`src/rtl/cms_pkg.sv`:
```
// Shared definitions for the trace stream receiver: the WFI opcode that halts
// capture, the receiver FSM state type and the default PC width.
package cms_pkg;

    localparam int          DEFAULT_XLEN    = 64;
    localparam logic [31:0] WFI_INSTRUCTION = 32'h1050_0073;

    typedef enum logic [1:0] {
        IDLE   = 2'd0,
        IN_PKT = 2'd1,
        HALTED = 2'd2
    } rx_state_t;

endpackage

```
`src/rtl/trace_fifo.sv`:
```
// Synchronous show-ahead FIFO: the head entry is visible on dout whenever the
// FIFO is not empty, and a pop simply advances to the next entry.
module trace_fifo #(
    parameter int WIDTH = 97,
    parameter int DEPTH = 8
) (
    input  logic             clk,
    input  logic             rst_n,
    input  logic             push,
    input  logic [WIDTH-1:0] din,
    input  logic             pop,
    output logic [WIDTH-1:0] dout,
    output logic             empty,
    output logic             full
);

    localparam int AW = $clog2(DEPTH);
    localparam int CW = AW + 1;

    logic [WIDTH-1:0] mem [DEPTH];
    logic [AW-1:0]    wr_ptr;
    logic [AW-1:0]    rd_ptr;
    logic [CW-1:0]    count;
    logic             do_push;
    logic             do_pop;

    assign empty   = (count == '0);
    assign full    = (count == CW'(DEPTH));
    assign do_push = push && !full;
    assign do_pop  = pop && !empty;

    // An empty FIFO presents zeros, so stale storage never leaks to the output.
    assign dout = empty ? '0 : mem[rd_ptr];

    // Storage write.
    // NOTE: the storage array is deliberately not reset; the count and the empty
    // gating on dout make its contents irrelevant until written, and leaving it
    // unreset lets it map onto plain RAM.
    always_ff @(posedge clk) begin
        if (do_push) begin
            mem[wr_ptr] <= din;
        end
    end

    // Pointers and occupancy; pointers are AW bits wide and wrap naturally.
    // NOTE: sequential state uses non-blocking assignments so every flop samples
    // the pre-edge values, independent of statement order.
    always_ff @(posedge clk or negedge rst_n) begin
        if (!rst_n) begin
            wr_ptr <= '0;
            rd_ptr <= '0;
            count  <= '0;
        end else begin
            if (do_push) begin
                wr_ptr <= wr_ptr + 1'b1;
            end
            if (do_pop) begin
                rd_ptr <= rd_ptr + 1'b1;
            end
            case ({do_push, do_pop})
                2'b10:   count <= count + 1'b1;
                2'b01:   count <= count - 1'b1;
                default: count <= count;
            endcase
        end
    end

endmodule

```
`src/rtl/trace_stream_receiver.sv`:
```
// Receives {pc, instr} trace beats over an AXI-Stream style port, buffers them
// for a consumer, tracks packet statistics and halts capture after a WFI beat
// that closes a packet.
module trace_stream_receiver
    import cms_pkg::*;
#(
    parameter int XLEN           = DEFAULT_XLEN,
    parameter int AXI_DATA_WIDTH = XLEN + 32,
    parameter int FIFO_DEPTH     = 8
) (
    input  logic                      clk,
    input  logic                      rst_n,
    input  logic                      en,
    input  logic                      S_AXIS_tvalid,
    output logic                      S_AXIS_tready,
    input  logic [AXI_DATA_WIDTH-1:0] S_AXIS_tdata,
    input  logic                      S_AXIS_tlast,
    input  logic [31:0]               tlast_interval,
    output logic                      out_valid,
    input  logic                      out_ready,
    output logic [XLEN-1:0]           out_pc,
    output logic [31:0]               out_instr,
    output logic                      out_last,
    output logic [31:0]               pkt_count,
    output logic [31:0]               last_pkt_len,
    output logic                      overlength_err,
    output logic                      wfi_seen,
    output logic                      halted,
    input  logic                      clr
);

    localparam int FW = XLEN + 32 + 1;

    rx_state_t      state_q;
    rx_state_t      state_d;
    logic [31:0]    beat_cnt;
    logic [31:0]    pkt_count_q;
    logic           fifo_empty;
    logic           fifo_full;
    logic [FW-1:0]  fifo_dout;
    logic           accept;
    logic           is_wfi;
    logic           ovl_set;

    // rst_n gates tready so the port refuses beats for the whole reset interval,
    // not just after the first clock.
    assign S_AXIS_tready = rst_n && en && !fifo_full && (state_q != HALTED);
    assign accept        = S_AXIS_tvalid && S_AXIS_tready;
    assign is_wfi        = (S_AXIS_tdata[31:0] == WFI_INSTRUCTION);
    assign ovl_set       = accept && !S_AXIS_tlast && (tlast_interval != 32'd0) &&
                           ({1'b0, beat_cnt} + 33'd1 >= {1'b0, tlast_interval});

    assign out_valid = !fifo_empty;
    assign {out_last, out_pc, out_instr} = fifo_dout;
    assign pkt_count = pkt_count_q;
    assign halted    = (state_q == HALTED);

    trace_fifo #(
        .WIDTH (FW),
        .DEPTH (FIFO_DEPTH)
    ) u_fifo (
        .clk   (clk),
        .rst_n (rst_n),
        .push  (accept),
        .din   ({S_AXIS_tlast, S_AXIS_tdata[XLEN+31:0]}),
        .pop   (out_ready),
        .dout  (fifo_dout),
        .empty (fifo_empty),
        .full  (fifo_full)
    );

    // FSM state register.
    always_ff @(posedge clk or negedge rst_n) begin
        if (!rst_n) begin
            state_q <= IDLE;
        end else begin
            state_q <= state_d;
        end
    end

    // FSM next-state: packet framing, WFI halt and clear-to-resume.
    // NOTE: state_d gets a default before the case so no path leaves it
    // unassigned, which would otherwise infer a latch.
    always_comb begin
        state_d = state_q;
        case (state_q)
            IDLE: begin
                if (accept) begin
                    if (S_AXIS_tlast && is_wfi) begin
                        state_d = HALTED;
                    end else if (!S_AXIS_tlast) begin
                        state_d = IN_PKT;
                    end
                end
            end
            IN_PKT: begin
                if (accept && S_AXIS_tlast) begin
                    state_d = is_wfi ? HALTED : IDLE;
                end
            end
            HALTED: begin
                if (clr) begin
                    state_d = IDLE;
                end
            end
            default: state_d = IDLE;
        endcase
    end

    // Packet statistics: running beat count, completed packets, last length.
    always_ff @(posedge clk or negedge rst_n) begin
        if (!rst_n) begin
            beat_cnt     <= '0;
            pkt_count_q  <= '0;
            last_pkt_len <= '0;
        end else if (accept) begin
            if (S_AXIS_tlast) begin
                last_pkt_len <= beat_cnt + 32'd1;
                beat_cnt     <= '0;
                pkt_count_q  <= pkt_count_q + 32'd1;
            end else begin
                beat_cnt <= beat_cnt + 32'd1;
            end
        end
    end

    // Sticky status flags; a set event in the same cycle as clr takes priority.
    always_ff @(posedge clk or negedge rst_n) begin
        if (!rst_n) begin
            overlength_err <= 1'b0;
            wfi_seen       <= 1'b0;
        end else begin
            if (ovl_set) begin
                overlength_err <= 1'b1;
            end else if (clr) begin
                overlength_err <= 1'b0;
            end
            if (accept && is_wfi) begin
                wfi_seen <= 1'b1;
            end else if (clr) begin
                wfi_seen <= 1'b0;
            end
        end
    end

endmodule

```
`config.mk`:
```
export PLATFORM = asap7
export DESIGN_NAME = trace_stream_receiver
export DESIGN_NICKNAME = d
export VERILOG_FILES = /design/src/rtl/cms_pkg.sv /design/src/rtl/trace_fifo.sv /design/src/rtl/trace_stream_receiver.sv
export SDC_FILE = /design/constraint.sdc
export NUM_CORES = 1
export LEC_CHECK = 0
export BUFFER_PORTS_ARGS = -buffer_cell BUFx2_ASAP7_75t_R
export CORE_MARGIN = 1.2
export CORE_UTILIZATION = 66
export CORNER = BC
export DETAILED_ROUTE_END_ITERATION = 8
export PLACE_DENSITY = 0.91
export REMOVE_ABC_BUFFERS = 1
export SKIP_LAST_GASP = 1
export SYNTH_ARGS = -nofsm -noshare
export SYNTH_HDL_FRONTEND = slang
export SYNTH_HIERARCHICAL = 1
export SYNTH_MINIMUM_KEEP_SIZE = 0
export SYNTH_SLANG_ARGS = --single-unit
export TNS_END_PERCENT = 10
```
`constraint.sdc`:
```
# times in ps, capacitances in fF
create_clock -name clk -period 1030 [get_ports clk]
set_input_delay 309 -clock clk [delete_from_list [all_inputs] [get_ports clk]]
set_output_delay 309 -clock clk [all_outputs]
set_load 3 [all_outputs]
```
==> results of run 1 <==
[cell families (layout without fill, tap and decap cells)]
| family | count (synthesis) | in the layout | synth area share (%) |
|---|---|---|---|
| AOI/OAI and AO/OA | 1895 | 1895 | 31.1 |
| DFF | 886 | 886 | 41.6 |
| and+or+nand+nor | 1098 | 1098 | 15.2 |
| adders and majority gates | 11 | 11 | 0.247 |
| xor gates and xnor gates | 66 | 66 | 1.65 |
| buffers and inverters | 916 | 927 | 10.1 |
| other | 2 | 110 | 0.0136 |
[worst max-delay path: stages]
cell,delay (ps)
BUFx2_ASAP7_75t_R,62
NAND2x1_ASAP7_75t_R,32
AO211x2_ASAP7_75t_R,25
INVx1_ASAP7_75t_R,11
BUFx2_ASAP7_75t_R,19
[through the flow]
step / power, W / TNS [ps]
after global placement: 0.00641 / 0
after CTS: 0.00741 / 0
after detailed placement: 0.00647 / 0
after floorplan: 0.00631 / -189055
final: 0.00745 / 0
after global routing: 0.00764 / 0
[registers in the layout, summed over array words and instances, names as in the netlist]
| register | count |
|---|---|
| pkt_count | 32 |
| u_fifo/wr_ptr | 3 |
| wfi_seen | 1 |
| u_fifo/rd_ptr | 3 |
| beat_cnt | 32 |
| overlength_err | 1 |
| u_fifo/count | 4 |
| last_pkt_len | 32 |
| u_fifo/mem | 776 |
| state_q | 2 |
[layout by cell type (no fill, tap or decap), drive strengths merged, types with 9 or more instances in the layout]
cell type and n:
OAI21 22, OR5 13, OA21 23, OAI22 20, OR3 226, XNOR2 59, BUF 416, TIEHI 110
AO21 827, INV 509, NOR2 232, OR2 22, DFFHQN 776, AND3 112, DFFASRHQN 110, MAJ 9
NAND2 409, AOI21 584, AND2 35, OA211 400, OR4 39
[report_power, final]
part | total [W] | switching (W) | internal (W)
Clock | 0.000976 | 0.000471 | 0.000505
Sequential | 0.00294 | 0.000542 | 0.00240
Combinational | 0.00353 | 0.00172 | 0.00181
Total | 0.00745 | 0.00273 | 0.00471
[synth_stat cells, types with 13 or more instances]
library cell / instances
BUFx6f_ASAP7_75t_R: 52
BUFx2_ASAP7_75t_R: 286
BUFx3_ASAP7_75t_R: 24
OAI22x1_ASAP7_75t_R: 20
BUFx12f_ASAP7_75t_R: 39
OAI21x1_ASAP7_75t_R: 22
DFFASRHQNx1_ASAP7_75t_R: 110
DFFHQNx1_ASAP7_75t_R: 776
OR4x1_ASAP7_75t_R: 37
NOR2x1_ASAP7_75t_R: 232
XNOR2x2_ASAP7_75t_R: 57
OR3x1_ASAP7_75t_R: 225
AND3x1_ASAP7_75t_R: 112
AOI21x1_ASAP7_75t_R: 584
NAND2x1_ASAP7_75t_R: 408
BUFx4f_ASAP7_75t_R: 20
AO21x2_ASAP7_75t_R: 180
OR5x1_ASAP7_75t_R: 13
OR2x2_ASAP7_75t_R: 21
AND2x2_ASAP7_75t_R: 29
INVx1_ASAP7_75t_R: 493
OA21x2_ASAP7_75t_R: 23
AO21x1_ASAP7_75t_R: 647
OA211x2_ASAP7_75t_R: 400
[routing by layer]
| layer | GRT usage (%) | vias to the layer above | share of wire, % |
|---|---|---|---|
| M7 | 0 | - | 0 |
| M1 | - | 16607 | - |
| M6 | 0 | 0 | 0 |
| M4 | 3.25 | 359 | 14 |
| M5 | 2.71 | 10 | 3.2 |
| M2 | 32.3 | 23807 | 33 |
| M3 | 30.0 | 3355 | 50 |
[path summary, 6_finish.rpt]
kind,startpoint,endpoint,slack [ps],cells after the start
max in group asynchronous,rst_n,last_pkt_len[18]$_DFFE_PN0P_,638,2
hold / removal,last_pkt_len[1]$_DFFE_PN0P_,last_pkt_len[1]$_DFFE_PN0P_,41,1
setup reg to reg,u_fifo/count[3]$_DFFE_PN0P_,u_fifo/mem[2][68]$_DFFE_PP_,511,10
setup / recovery,rst_n,S_AXIS_tready,246,5
hold reg to reg,last_pkt_len[1]$_DFFE_PN0P_,last_pkt_len[1]$_DFFE_PN0P_,41,1
min in group asynchronous,rst_n,last_pkt_len[29]$_DFFE_PN0P_,263,1
[layout make-up]
| cell class | count | area (um^2) | share of cell area [%] |
|---|---|---|---|
| multi-input cells | 3070 | 311 | 47.0 |
| flip-flops and latches | 886 | 268 | 40.5 |
| repair buffers | 349 | 27.3 | 4.13 |
| inverters | 495 | 21.7 | 3.29 |
| clock buffers | 67 | 18.0 | 2.73 |
| well taps | 288 | 8.40 | 1.27 |
| tie cells | 110 | 4.81 | 0.728 |
| clock inverters | 16 | 2.01 | 0.304 |
==> impl_metrics.xml, run 1 <==
<?xml version="1.0" encoding="UTF-8"?>
<metrics>
  <group name="finish">
    <metric name="areaGrowthSynthToFinish" unit="%">2.75</metric>
    <metric name="stdcell_area" unit="um^2">661</metric>
    <metric name="antennaDiodeCount" unit="">0</metric>
    <metric name="final_layout_size_suffix_gt1_share" unit="%">23.8</metric>
    <metric name="finalCoreUtilization" unit="%">68.4</metric>
    <metric name="nets" unit="">5094</metric>
    <metric name="final_cells" unit="">5281</metric>
    <metric name="final.fill_count" unit="">4566</metric>
  </group>
  <group name="status">
    <metric name="violations" unit="">slew limit</metric>
    <metric name="outcome" unit="">complete, but fails checks</metric>
  </group>
  <group name="floorplan">
    <metric name="initial_utilization" unit="%">66.5</metric>
    <metric name="chipWidth" unit="um">33.6</metric>
    <metric name="ioPinCount" unit="">301</metric>
    <metric name="total_die_area" unit="mm^2">0.00113</metric>
    <metric name="rows" unit="">115</metric>
    <metric name="die_h" unit="um">33.6</metric>
    <metric name="core-area" unit="um^2">967</metric>
  </group>
  <group name="worst_setup_path">
    <metric name="start_kind" unit="">primary input</metric>
    <metric name="crit_type" unit="">in2out</metric>
    <metric name="critical_path_peak_fanout" unit="">51</metric>
    <metric name="cp_data_required_time" unit="ps">721</metric>
    <metric name="critPathArrivalTime" unit="ps">475</metric>
    <metric name="critPathCaptureType" unit="">output pin</metric>
  </group>
  <group name="drt">
    <metric name="m2Wirelength" unit="mm">4.43</metric>
    <metric name="first_iter_violations" unit="">1149</metric>
    <metric name="routed_via_density" unit="">8.36</metric>
    <metric name="m4WireLength" unit="mm">1.87</metric>
    <metric name="drt-total-wl" unit="mm">13.6</metric>
    <metric name="detailedRoute.firstPassIterationCount" unit="">4</metric>
    <metric name="m3WireLength" unit="mm">6.83</metric>
    <metric name="drcViolationCount" unit="">0</metric>
    <metric name="ant_nets" unit="">0</metric>
    <metric name="wire_per_inst" unit="um">2.57</metric>
    <metric name="routed-via-count" unit="">44138</metric>
  </group>
  <group name="yosys">
    <metric name="post-synth-top-area-cell" unit="">DFFHQNx1_ASAP7_75t_R</metric>
    <metric name="yosysWarnings" unit="">33</metric>
    <metric name="number_of_synthesized_register_bits" unit="">886</metric>
    <metric name="ys_top_cells_by_area" unit="">DFFHQNx1_ASAP7_75t_R, AOI21x1_ASAP7_75t_R, AO21x1_ASAP7_75t_R, OA211x2_ASAP7_75t_R, DFFASRHQNx1_ASAP7_75t_R</metric>
    <metric name="synth_top_area_share" unit="%">35.2</metric>
    <metric name="proportion_of_synthesized_chip_area_in_sequential_cells" unit="%">41.6</metric>
    <metric name="async_set_or_reset_register_ratio_after_synthesis" unit="%">12.4</metric>
    <metric name="post_synth_num_cell_types" unit="">45</metric>
    <metric name="synth_area" unit="um^2">644</metric>
    <metric name="syn_area_per_cell" unit="um^2">0.132</metric>
    <metric name="synth-main-ff-cell" unit="">DFFHQNx1_ASAP7_75t_R</metric>
    <metric name="synthesis.instances" unit="">4874</metric>
  </group>
  <group name="cts">
    <metric name="number_of_buffers_inserted_during_clock_tree_synthesis" unit="">45</metric>
    <metric name="clock_transition_at_path_regs" unit="ps">14</metric>
    <metric name="clk_path_buf_depth" unit="">3</metric>
    <metric name="tritoncts" unit="">built</metric>
    <metric name="cts_setup_buffers" unit="">0</metric>
    <metric name="clkLatencyLatePin" unit="ps">80</metric>
    <metric name="cts.sinks" unit="">886</metric>
    <metric name="root_buffer" unit="">BUFx8_ASAP7_75t_R</metric>
    <metric name="cts_hold_buf" unit="">0</metric>
    <metric name="postCtsResizedCells" unit="">0</metric>
    <metric name="htreeDepth" unit="">2</metric>
  </group>
  <group name="power_and_ir_drop">
    <metric name="static_power_due_to_leakage" unit="nW">371</metric>
    <metric name="cellPowerDensity" unit="mW/mm^2">11300</metric>
    <metric name="vdd.ir_drop.worst" unit="mV">4.79</metric>
  </group>
  <group name="placed_design">
    <metric name="pre_cts_ws" unit="ps">247</metric>
    <metric name="port-buffer-count" unit="">300</metric>
    <metric name="post_dp_cell_area" unit="um^2">641</metric>
    <metric name="place.detailed.instances" unit="">5198</metric>
    <metric name="gp_congestion" unit="">0.569</metric>
    <metric name="dpl.hpwl" unit="mm">7.71</metric>
  </group>
  <group name="sta">
    <metric name="fin_worst_skew" unit="ps">9.29</metric>
    <metric name="final_worst_path_cycle_share" unit="%">76.1</metric>
    <metric name="minimum_clock_period" unit="ps">784</metric>
    <metric name="timing.final.max_slew_violations" unit="">46</metric>
    <metric name="max_freq" unit="MHz">1280</metric>
    <metric name="finalHoldViolCount" unit="">0</metric>
    <metric name="worst_rel_slew_slack" unit="%">-7.36</metric>
    <metric name="finalSetupViolations" unit="">0</metric>
    <metric name="worst_pin_slew" unit="ps">344</metric>
    <metric name="rsz_0062_raised_after_global_routing" unit="">false</metric>
    <metric name="fin_ws" unit="ps">246</metric>
    <metric name="final_hold_slack" unit="ps">40.5</metric>
  </group>
  <group name="global_routing">
    <metric name="grt_first_pass_wirelength" unit="mm">20.8</metric>
    <metric name="grt.total_usage" unit="%">14.0</metric>
    <metric name="globalRouteOverflowTotal" unit="">0</metric>
    <metric name="maximum_number_of_pins_on_one_net_before_global_route_repair" unit="">129</metric>
    <metric name="via_count_of_the_first_global_routing_pass" unit="">39527</metric>
  </group>
  <group name="worst_hold_path">
    <metric name="hold_class" unit="">reg2reg</metric>
  </group>
  <group name="run">
    <metric name="max_cap_violations" unit="">0</metric>
  </group>
</metrics>
Power figures use the tool's default switching activity.
==> run 2: changes to the inputs <==
--- a/config.mk
+++ b/config.mk
@@ -7,10 +7,10 @@
 export LEC_CHECK = 0
 export BUFFER_PORTS_ARGS = -buffer_cell BUFx2_ASAP7_75t_R
 export CORE_MARGIN = 1.2
-export CORE_UTILIZATION = 66
+export CORE_UTILIZATION = 61
 export CORNER = BC
 export DETAILED_ROUTE_END_ITERATION = 8
-export PLACE_DENSITY = 0.91
+export PLACE_DENSITY = 0.86
 export REMOVE_ABC_BUFFERS = 1
 export SKIP_LAST_GASP = 1
 export SYNTH_ARGS = -nofsm -noshare
==> constraint.sdc (replaced) <==
# times in ps, capacitances in fF
create_clock -name clk -period 790 [get_ports clk]
set_input_delay 237 -clock clk [delete_from_list [all_inputs] [get_ports clk]]
set_output_delay 237 -clock clk [all_outputs]
set_load 3 [all_outputs]
==> impl_metrics.xml, run 2 (same netlist as run 1, synthesis figures left out) <==
<?xml version="1.0" encoding="UTF-8"?>
<metrics>
  <group name="status">
    <metric name="outcome" unit="">complete, but fails checks</metric>
    <metric name="violations" unit="">slew limit</metric>
  </group>
  <group name="sta">
    <metric name="worst_rel_slew_slack" unit="%">-1.48</metric>
    <metric name="finalSetupViolations" unit="">0</metric>
    <metric name="finalHoldViolCount" unit="">0</metric>
    <metric name="minimum_clock_period" unit="ps">632</metric>
    <metric name="final.setup.tns" unit="ps">0</metric>
    <metric name="timing.final.max_slew_violations" unit="">15</metric>
    <metric name="rsz_0062_raised_after_global_routing" unit="">false</metric>
    <metric name="fin_worst_skew" unit="ps">10.2</metric>
    <metric name="final_worst_path_cycle_share" unit="%">80.0</metric>
    <metric name="final_hold_slack" unit="ps">40.8</metric>
    <metric name="worst_pin_slew" unit="ps">325</metric>
    <metric name="max_freq" unit="MHz">1580</metric>
  </group>
  <group name="cts">
    <metric name="number_of_buffers_inserted_during_clock_tree_synthesis" unit="">45</metric>
    <metric name="htreeDepth" unit="">2</metric>
    <metric name="postCtsResizedCells" unit="">0</metric>
    <metric name="clock_transition_at_path_regs" unit="ps">14</metric>
    <metric name="clk_path_buf_depth" unit="">3</metric>
    <metric name="clkLatencyLatePin" unit="ps">81</metric>
    <metric name="tritoncts" unit="">built</metric>
    <metric name="cts_setup_buffers" unit="">0</metric>
    <metric name="root_buffer" unit="">BUFx8_ASAP7_75t_R</metric>
    <metric name="cts.sinks" unit="">886</metric>
    <metric name="cts_hold_buf" unit="">0</metric>
  </group>
  <group name="worst_setup_path">
    <metric name="start_kind" unit="">flop</metric>
    <metric name="cpPeakStageDelay" unit="ps">95</metric>
    <metric name="ordered_list_of_cells_on_the_worst_path" unit="">BUFx6f -&gt; NAND2x1 -&gt; OA211x2 -&gt; OR3x1 -&gt; AND3x1 -&gt; BUFx2</metric>
    <metric name="timing.critical_path.slowest_stage_cell" unit="">DFFASRHQNx1_ASAP7_75t_R</metric>
    <metric name="critical_path_peak_fanout" unit="">74</metric>
    <metric name="cp_data_required_time" unit="ps">553</metric>
    <metric name="critPathCaptureType" unit="">output pin</metric>
    <metric name="crit_type" unit="">reg2out</metric>
    <metric name="crit_family" unit="">flip-flops</metric>
    <metric name="critPathArrivalTime" unit="ps">395</metric>
    <metric name="buffers_plus_inverters_on_the_worst_setup_path" unit="">2</metric>
  </group>
  <group name="floorplan">
    <metric name="total_die_area" unit="mm^2">0.00122</metric>
    <metric name="ioPinCount" unit="">301</metric>
    <metric name="die_h" unit="um">34.9</metric>
    <metric name="core-area" unit="mm^2">0.00104</metric>
    <metric name="initial_utilization" unit="%">61.8</metric>
    <metric name="rows" unit="">119</metric>
    <metric name="chipWidth" unit="um">34.9</metric>
  </group>
  <group name="drt">
    <metric name="routed-via-count" unit="">44026</metric>
    <metric name="first_iter_violations" unit="">999</metric>
    <metric name="routed_via_density" unit="">8.30</metric>
    <metric name="drcViolationCount" unit="">0</metric>
    <metric name="drt-total-wl" unit="mm">13.7</metric>
    <metric name="detailedRoute.firstPassIterationCount" unit="">5</metric>
    <metric name="wire_per_inst" unit="um">2.59</metric>
    <metric name="ant_nets" unit="">0</metric>
  </group>
  <group name="power_and_ir_drop">
    <metric name="p_int" unit="W">0.00610</metric>
    <metric name="sw_frac_of_total" unit="%">36.9</metric>
    <metric name="netSwitchingPower" unit="W">0.00357</metric>
    <metric name="share_comb_of_total_power" unit="%">47.5</metric>
    <metric name="cellPowerDensity" unit="mW/mm^2">14600</metric>
    <metric name="seq_power_share" unit="%">39.6</metric>
    <metric name="static_power_due_to_leakage" unit="nW">372</metric>
    <metric name="clock_power_share" unit="%">12.8</metric>
    <metric name="vdd.ir_drop.worst" unit="mV">5.85</metric>
  </group>
  <group name="global_routing">
    <metric name="grt.total_usage" unit="%">13.0</metric>
    <metric name="maximum_number_of_pins_on_one_net_before_global_route_repair" unit="">115</metric>
    <metric name="grt_first_pass_wirelength" unit="mm">20.9</metric>
    <metric name="via_count_of_the_first_global_routing_pass" unit="">39089</metric>
    <metric name="globalRouteOverflowTotal" unit="">0</metric>
  </group>
  <group name="finish">
    <metric name="largest_register_ffs" unit="">776</metric>
    <metric name="final_common_cell" unit="">DFFHQNx1_ASAP7_75t_R</metric>
    <metric name="antennaDiodeCount" unit="">0</metric>
    <metric name="final.fill_count" unit="">5013</metric>
    <metric name="nets" unit="">5105</metric>
    <metric name="most-common-layout-cells" unit="">DFFHQNx1_ASAP7_75t_R, AO21x1_ASAP7_75t_R, AOI21x1_ASAP7_75t_R</metric>
    <metric name="final_layout_size_suffix_gt1_share" unit="%">23.9</metric>
    <metric name="max_flop_register" unit="">u_fifo/mem</metric>
    <metric name="areaGrowthSynthToFinish" unit="%">2.88</metric>
  </group>
  <group name="placed_design">
    <metric name="dpl.hpwl" unit="mm">7.95</metric>
    <metric name="gp_congestion" unit="">0.562</metric>
    <metric name="port-buffer-count" unit="">300</metric>
  </group>
  <group name="worst_hold_path">
    <metric name="hold_class" unit="">reg2reg</metric>
  </group>
  <group name="run">
    <metric name="max_cap_violations" unit="">0</metric>
  </group>
</metrics>
-- run 2: cell types whose count changed in the layout (fill, tap and decap cells not counted), sizes merged --
| cell | before | now |
|---|---|---|
| BUF | 416 | 424 |
| INV | 509 | 511 |
| CKINVDC | 2 | 3 |
-- run 2: routing by layer --
layer / global-route usage, % / routed length (um) / part of all wire [%]
M2: 30.9 / 4790 / 35
M3: 26.8 / 6740 / 49
M4: 2.74 / 1750 / 13
M5: 2.93 / 434 / 3.2
M6: 0 / 0 / 0
M7: 0 / 0 / 0
-- run 2: layout make-up --
class	instances	area (um^2)	area share (%)
inverter	495	21.7	3.28
timing repair buffer	360	28.5	4.31
sequential	886	268	40.5
clock buffer	64	16.8	2.54
tap	298	8.69	1.31
clock inverter	19	2.58	0.390
multi-input combinational	3070	311	47.0
tie	110	4.81	0.727
-- run 2: final timing paths --
kind                                               from                           end  slack (ps)  cells after the start
hold reg to reg             last_pkt_len[1]$_DFFE_PN0P_   last_pkt_len[1]$_DFFE_PN0P_          41                      1
hold / removal              last_pkt_len[1]$_DFFE_PN0P_   last_pkt_len[1]$_DFFE_PN0P_          41                      1
setup / recovery           u_fifo/rd_ptr[0]$_DFFE_PN0P_                 out_instr[19]         158                      6
min in group asynchronous                         rst_n  last_pkt_len[13]$_DFFE_PN0P_         178                      2
setup reg to reg            u_fifo/count[0]$_DFFE_PN0P_   u_fifo/mem[2][94]$_DFFE_PP_         351                      9
max in group asynchronous                         rst_n     pkt_count[13]$_DFFE_PN0P_         530                      2
-- run 2: power groups by stage --
| stage | clock network, W | registers, W | logic [W] |
|---|---|---|---|
| after CTS | 0.00124 | 0.00383 | 0.00457 |
| after global placement | 0 | 0.00387 | 0.00450 |
| after global routing | 0.00128 | 0.00388 | 0.00478 |
| final | 0.00124 | 0.00383 | 0.00459 |
| after floorplan | 0 | 0.00395 | 0.00402 |
| after detailed placement | 0 | 0.00389 | 0.00455 |
-- run 2: stage by stage --
step                      utilization, %  worst slack, ps  cell area [um^2]  total power, W  cells
after floorplan                        -            -1416               605         0.00798   4561
after global placement              61.7              237               643         0.00838   5219
after detailed placement            61.7              235               643         0.00844   5219
after CTS                           63.6              168               662         0.00964   5302
after global routing                63.6              156               662         0.00994   5302
final                               63.6              158               662         0.00966   5302
==> run 3: changes to the inputs <==
--- a/config.mk
+++ b/config.mk
@@ -7,10 +7,10 @@
 export LEC_CHECK = 0
 export BUFFER_PORTS_ARGS = -buffer_cell BUFx2_ASAP7_75t_R
 export CORE_MARGIN = 1.2
-export CORE_UTILIZATION = 61
+export CORE_UTILIZATION = 55
 export CORNER = BC
 export DETAILED_ROUTE_END_ITERATION = 8
-export PLACE_DENSITY = 0.86
+export PLACE_DENSITY = 0.82
 export REMOVE_ABC_BUFFERS = 1
 export SKIP_LAST_GASP = 1
 export SYNTH_ARGS = -nofsm -noshare
==> constraint.sdc (replaced) <==
# times in ps, capacitances in fF
create_clock -name clk -period 540 [get_ports clk]
set_input_delay 162 -clock clk [delete_from_list [all_inputs] [get_ports clk]]
set_output_delay 162 -clock clk [all_outputs]
set_load 3 [all_outputs]
==> impl_metrics.xml, run 3 (same netlist as run 1, synthesis figures left out) <==
<?xml version="1.0" encoding="UTF-8"?>
<metrics>
  <group name="drt">
    <metric name="first_iter_violations" unit="">1149</metric>
    <metric name="drt-total-wl" unit="mm">14.2</metric>
    <metric name="wire_per_inst" unit="um">2.65</metric>
    <metric name="drcViolationCount" unit="">0</metric>
    <metric name="ant_nets" unit="">0</metric>
    <metric name="routed_via_density" unit="">8.30</metric>
    <metric name="detailedRoute.firstPassIterationCount" unit="">6</metric>
    <metric name="routed-via-count" unit="">44520</metric>
  </group>
  <group name="finish">
    <metric name="final.fill_count" unit="">5633</metric>
    <metric name="max_flop_register" unit="">u_fifo/mem</metric>
    <metric name="areaGrowthSynthToFinish" unit="%">3.91</metric>
    <metric name="final_layout_size_suffix_gt1_share" unit="%">24.6</metric>
    <metric name="antennaDiodeCount" unit="">0</metric>
    <metric name="nets" unit="">5148</metric>
    <metric name="largest_register_ffs" unit="">776</metric>
    <metric name="final_common_cell" unit="">DFFHQNx1_ASAP7_75t_R</metric>
    <metric name="final_cells" unit="">5363</metric>
    <metric name="most-common-layout-cells" unit="">DFFHQNx1_ASAP7_75t_R, AO21x1_ASAP7_75t_R, AOI21x1_ASAP7_75t_R</metric>
    <metric name="finalCoreUtilization" unit="%">57.6</metric>
  </group>
  <group name="worst_setup_path">
    <metric name="buffers_plus_inverters_on_the_worst_setup_path" unit="">3</metric>
    <metric name="critPathCaptureType" unit="">output pin</metric>
    <metric name="start_kind" unit="">flop</metric>
    <metric name="critical_path_peak_fanout" unit="">38</metric>
    <metric name="cp_data_required_time" unit="ps">378</metric>
    <metric name="crit_family" unit="">buffers and inverters</metric>
    <metric name="setup.reg_to_reg.worst_slack" unit="ps">108</metric>
    <metric name="cpPeakStageDelay" unit="ps">89</metric>
    <metric name="regToRegEndpoint" unit="">overlength_err$_DFFE_PN0P_</metric>
    <metric name="regToRegStartpoint" unit="">beat_cnt[0]$_DFFE_PN0P_</metric>
    <metric name="reg2regPathDepth" unit="">11</metric>
    <metric name="startpoint" unit="">u_fifo/rd_ptr[2]$_DFFE_PN0P_</metric>
    <metric name="timing.critical_path.slowest_stage_cell" unit="">DFFASRHQNx1_ASAP7_75t_R</metric>
    <metric name="critPathArrivalTime" unit="ps">372</metric>
    <metric name="ordered_list_of_cells_on_the_worst_path" unit="">INVx3 -&gt; BUFx3 -&gt; OR3x1 -&gt; AND3x1 -&gt; BUFx2</metric>
    <metric name="crit_type" unit="">reg2out</metric>
  </group>
  <group name="sta">
    <metric name="final.setup.tns" unit="ps">0</metric>
    <metric name="rsz_0062_raised_after_global_routing" unit="">true</metric>
    <metric name="minimum_clock_period" unit="ps">534</metric>
    <metric name="fin_worst_skew" unit="ps">8.93</metric>
    <metric name="fin_ws" unit="ps">6.10</metric>
    <metric name="finalHoldViolCount" unit="">0</metric>
    <metric name="worst_pin_slew" unit="ps">266</metric>
    <metric name="finalSetupViolations" unit="">0</metric>
    <metric name="max_freq" unit="MHz">1870</metric>
    <metric name="timing.final.max_slew_violations" unit="">0</metric>
    <metric name="worst_rel_slew_slack" unit="%">16.8</metric>
    <metric name="final_worst_path_cycle_share" unit="%">98.9</metric>
  </group>
  <group name="worst_hold_path">
    <metric name="holdCritStartpoint" unit="">last_pkt_len[1]$_DFFE_PN0P_</metric>
    <metric name="hold_crit_depth" unit="">1</metric>
    <metric name="hold_end" unit="">last_pkt_len[1]$_DFFE_PN0P_</metric>
    <metric name="hold_class" unit="">reg2reg</metric>
  </group>
  <group name="power_and_ir_drop">
    <metric name="static_power_due_to_leakage" unit="nW">378</metric>
    <metric name="cellPowerDensity" unit="mW/mm^2">21300</metric>
    <metric name="vdd.ir_drop.worst" unit="mV">7.29</metric>
    <metric name="power.total" unit="W">0.0142</metric>
  </group>
  <group name="floorplan">
    <metric name="initial_utilization" unit="%">55.4</metric>
    <metric name="total_die_area" unit="mm^2">0.00134</metric>
    <metric name="core-area" unit="mm^2">0.00116</metric>
    <metric name="chipWidth" unit="um">36.6</metric>
    <metric name="die_h" unit="um">36.6</metric>
    <metric name="rows" unit="">126</metric>
    <metric name="ioPinCount" unit="">301</metric>
  </group>
  <group name="cts">
    <metric name="tritoncts" unit="">built</metric>
    <metric name="cts.sinks" unit="">886</metric>
    <metric name="postCtsResizedCells" unit="">0</metric>
    <metric name="htreeDepth" unit="">2</metric>
    <metric name="cts_hold_buf" unit="">0</metric>
    <metric name="number_of_buffers_inserted_during_clock_tree_synthesis" unit="">46</metric>
    <metric name="clk_path_buf_depth" unit="">3</metric>
    <metric name="root_buffer" unit="">BUFx8_ASAP7_75t_R</metric>
    <metric name="clock_transition_at_path_regs" unit="ps">14</metric>
    <metric name="clkLatencyLatePin" unit="ps">80</metric>
  </group>
  <group name="global_routing">
    <metric name="maximum_number_of_pins_on_one_net_before_global_route_repair" unit="">148</metric>
    <metric name="globalRouteOverflowTotal" unit="">0</metric>
    <metric name="grt_first_pass_wirelength" unit="mm">21.5</metric>
    <metric name="via_count_of_the_first_global_routing_pass" unit="">39444</metric>
    <metric name="grt.total_usage" unit="%">12.3</metric>
  </group>
  <group name="status">
    <metric name="outcome" unit="">finished, final reports clean</metric>
  </group>
  <group name="placed_design">
    <metric name="gp_congestion" unit="">0.572</metric>
    <metric name="dpl.hpwl" unit="mm">8.40</metric>
    <metric name="pre_cts_ws" unit="ps">60.7</metric>
    <metric name="port-buffer-count" unit="">300</metric>
    <metric name="place.detailed.instances" unit="">5276</metric>
  </group>
  <group name="run">
    <metric name="max_cap_violations" unit="">0</metric>
  </group>
</metrics>
## run 3: changes by cell type in the layout (fill, tap and decap cells not counted), moves of 4 or more
cell | previous run | this run
BUFx2_ASAP7_75t_R | 304 | 309
BUFx24_ASAP7_75t_R | 0 | 4
BUFx3_ASAP7_75t_R | 36 | 58
BUFx6f_ASAP7_75t_R | 24 | 41
INVx5_ASAP7_75t_R | 5 | 1
## run 3: worst max path at each step
| stage | to | cells past startpoint | slack [ps] |
|---|---|---|---|
| finish | out_instr[23] | 5 | 6 |
| floorplan | out_instr[0] | 3 | -1591 |
| global placement | pkt_count[31]$_DFFE_PN0P_ | 10 | 66 |
| global route | out_pc[47] | 5 | -7 |
| detailed placement | pkt_count[31]$_DFFE_PN0P_ | 10 | 61 |
| CTS | out_pc[32] | 5 | 7 |
## run 3: final cells by class
cell class,instances,area (um^2),share of cell area (%)
Clock buffer,74,18.3,2.74
Clock inverter,10,1.40,0.209
Inverter,495,21.7,3.25
Multi-Input combinational cell,3070,311,46.5
Sequential cell,886,268,40.1
Tap cell,316,9.21,1.38
Tie cell,110,4.81,0.719
Timing Repair Buffer,402,34.2,5.12
## run 3: metal layers
metal | share of wire (%) | GRT usage [%] | up-vias | wire length, um
M3 | 49 | 25.2 | 3040 | 6910
M5 | 3.2 | 2.77 | 4 | 458
M4 | 11 | 2.31 | 313 | 1630
M7 | 0 | 0 | - | 0
M1 | - | - | 16716 | -
M6 | 0 | 0 | 0 | 0
M2 | 37 | 29.6 | 24447 | 5210
## run 3: stage by stage
stage          hold slack, ps  cell area, um^2
6_report                 39.7              669
5_1_grt                  41.2              669
4_1_cts                  39.8              668
3_5_place_dp             39.6              649
3_3_place_gp             39.3              649
2_1_floorplan            38.0              605
## run 3: what timing repair did
action | in CTS | in global routing
setup buffers | 0 | 3
endpoints found under the setup margin | 0 | 28
endpoints found under the hold margin | 0 | 0
## run 3: report_power, final
group	switching (W)	total, W	internal (W)
registers	0.00102	0.00560	0.00458
clock network	0.000892	0.00185	0.000956
logic	0.00333	0.00680	0.00347
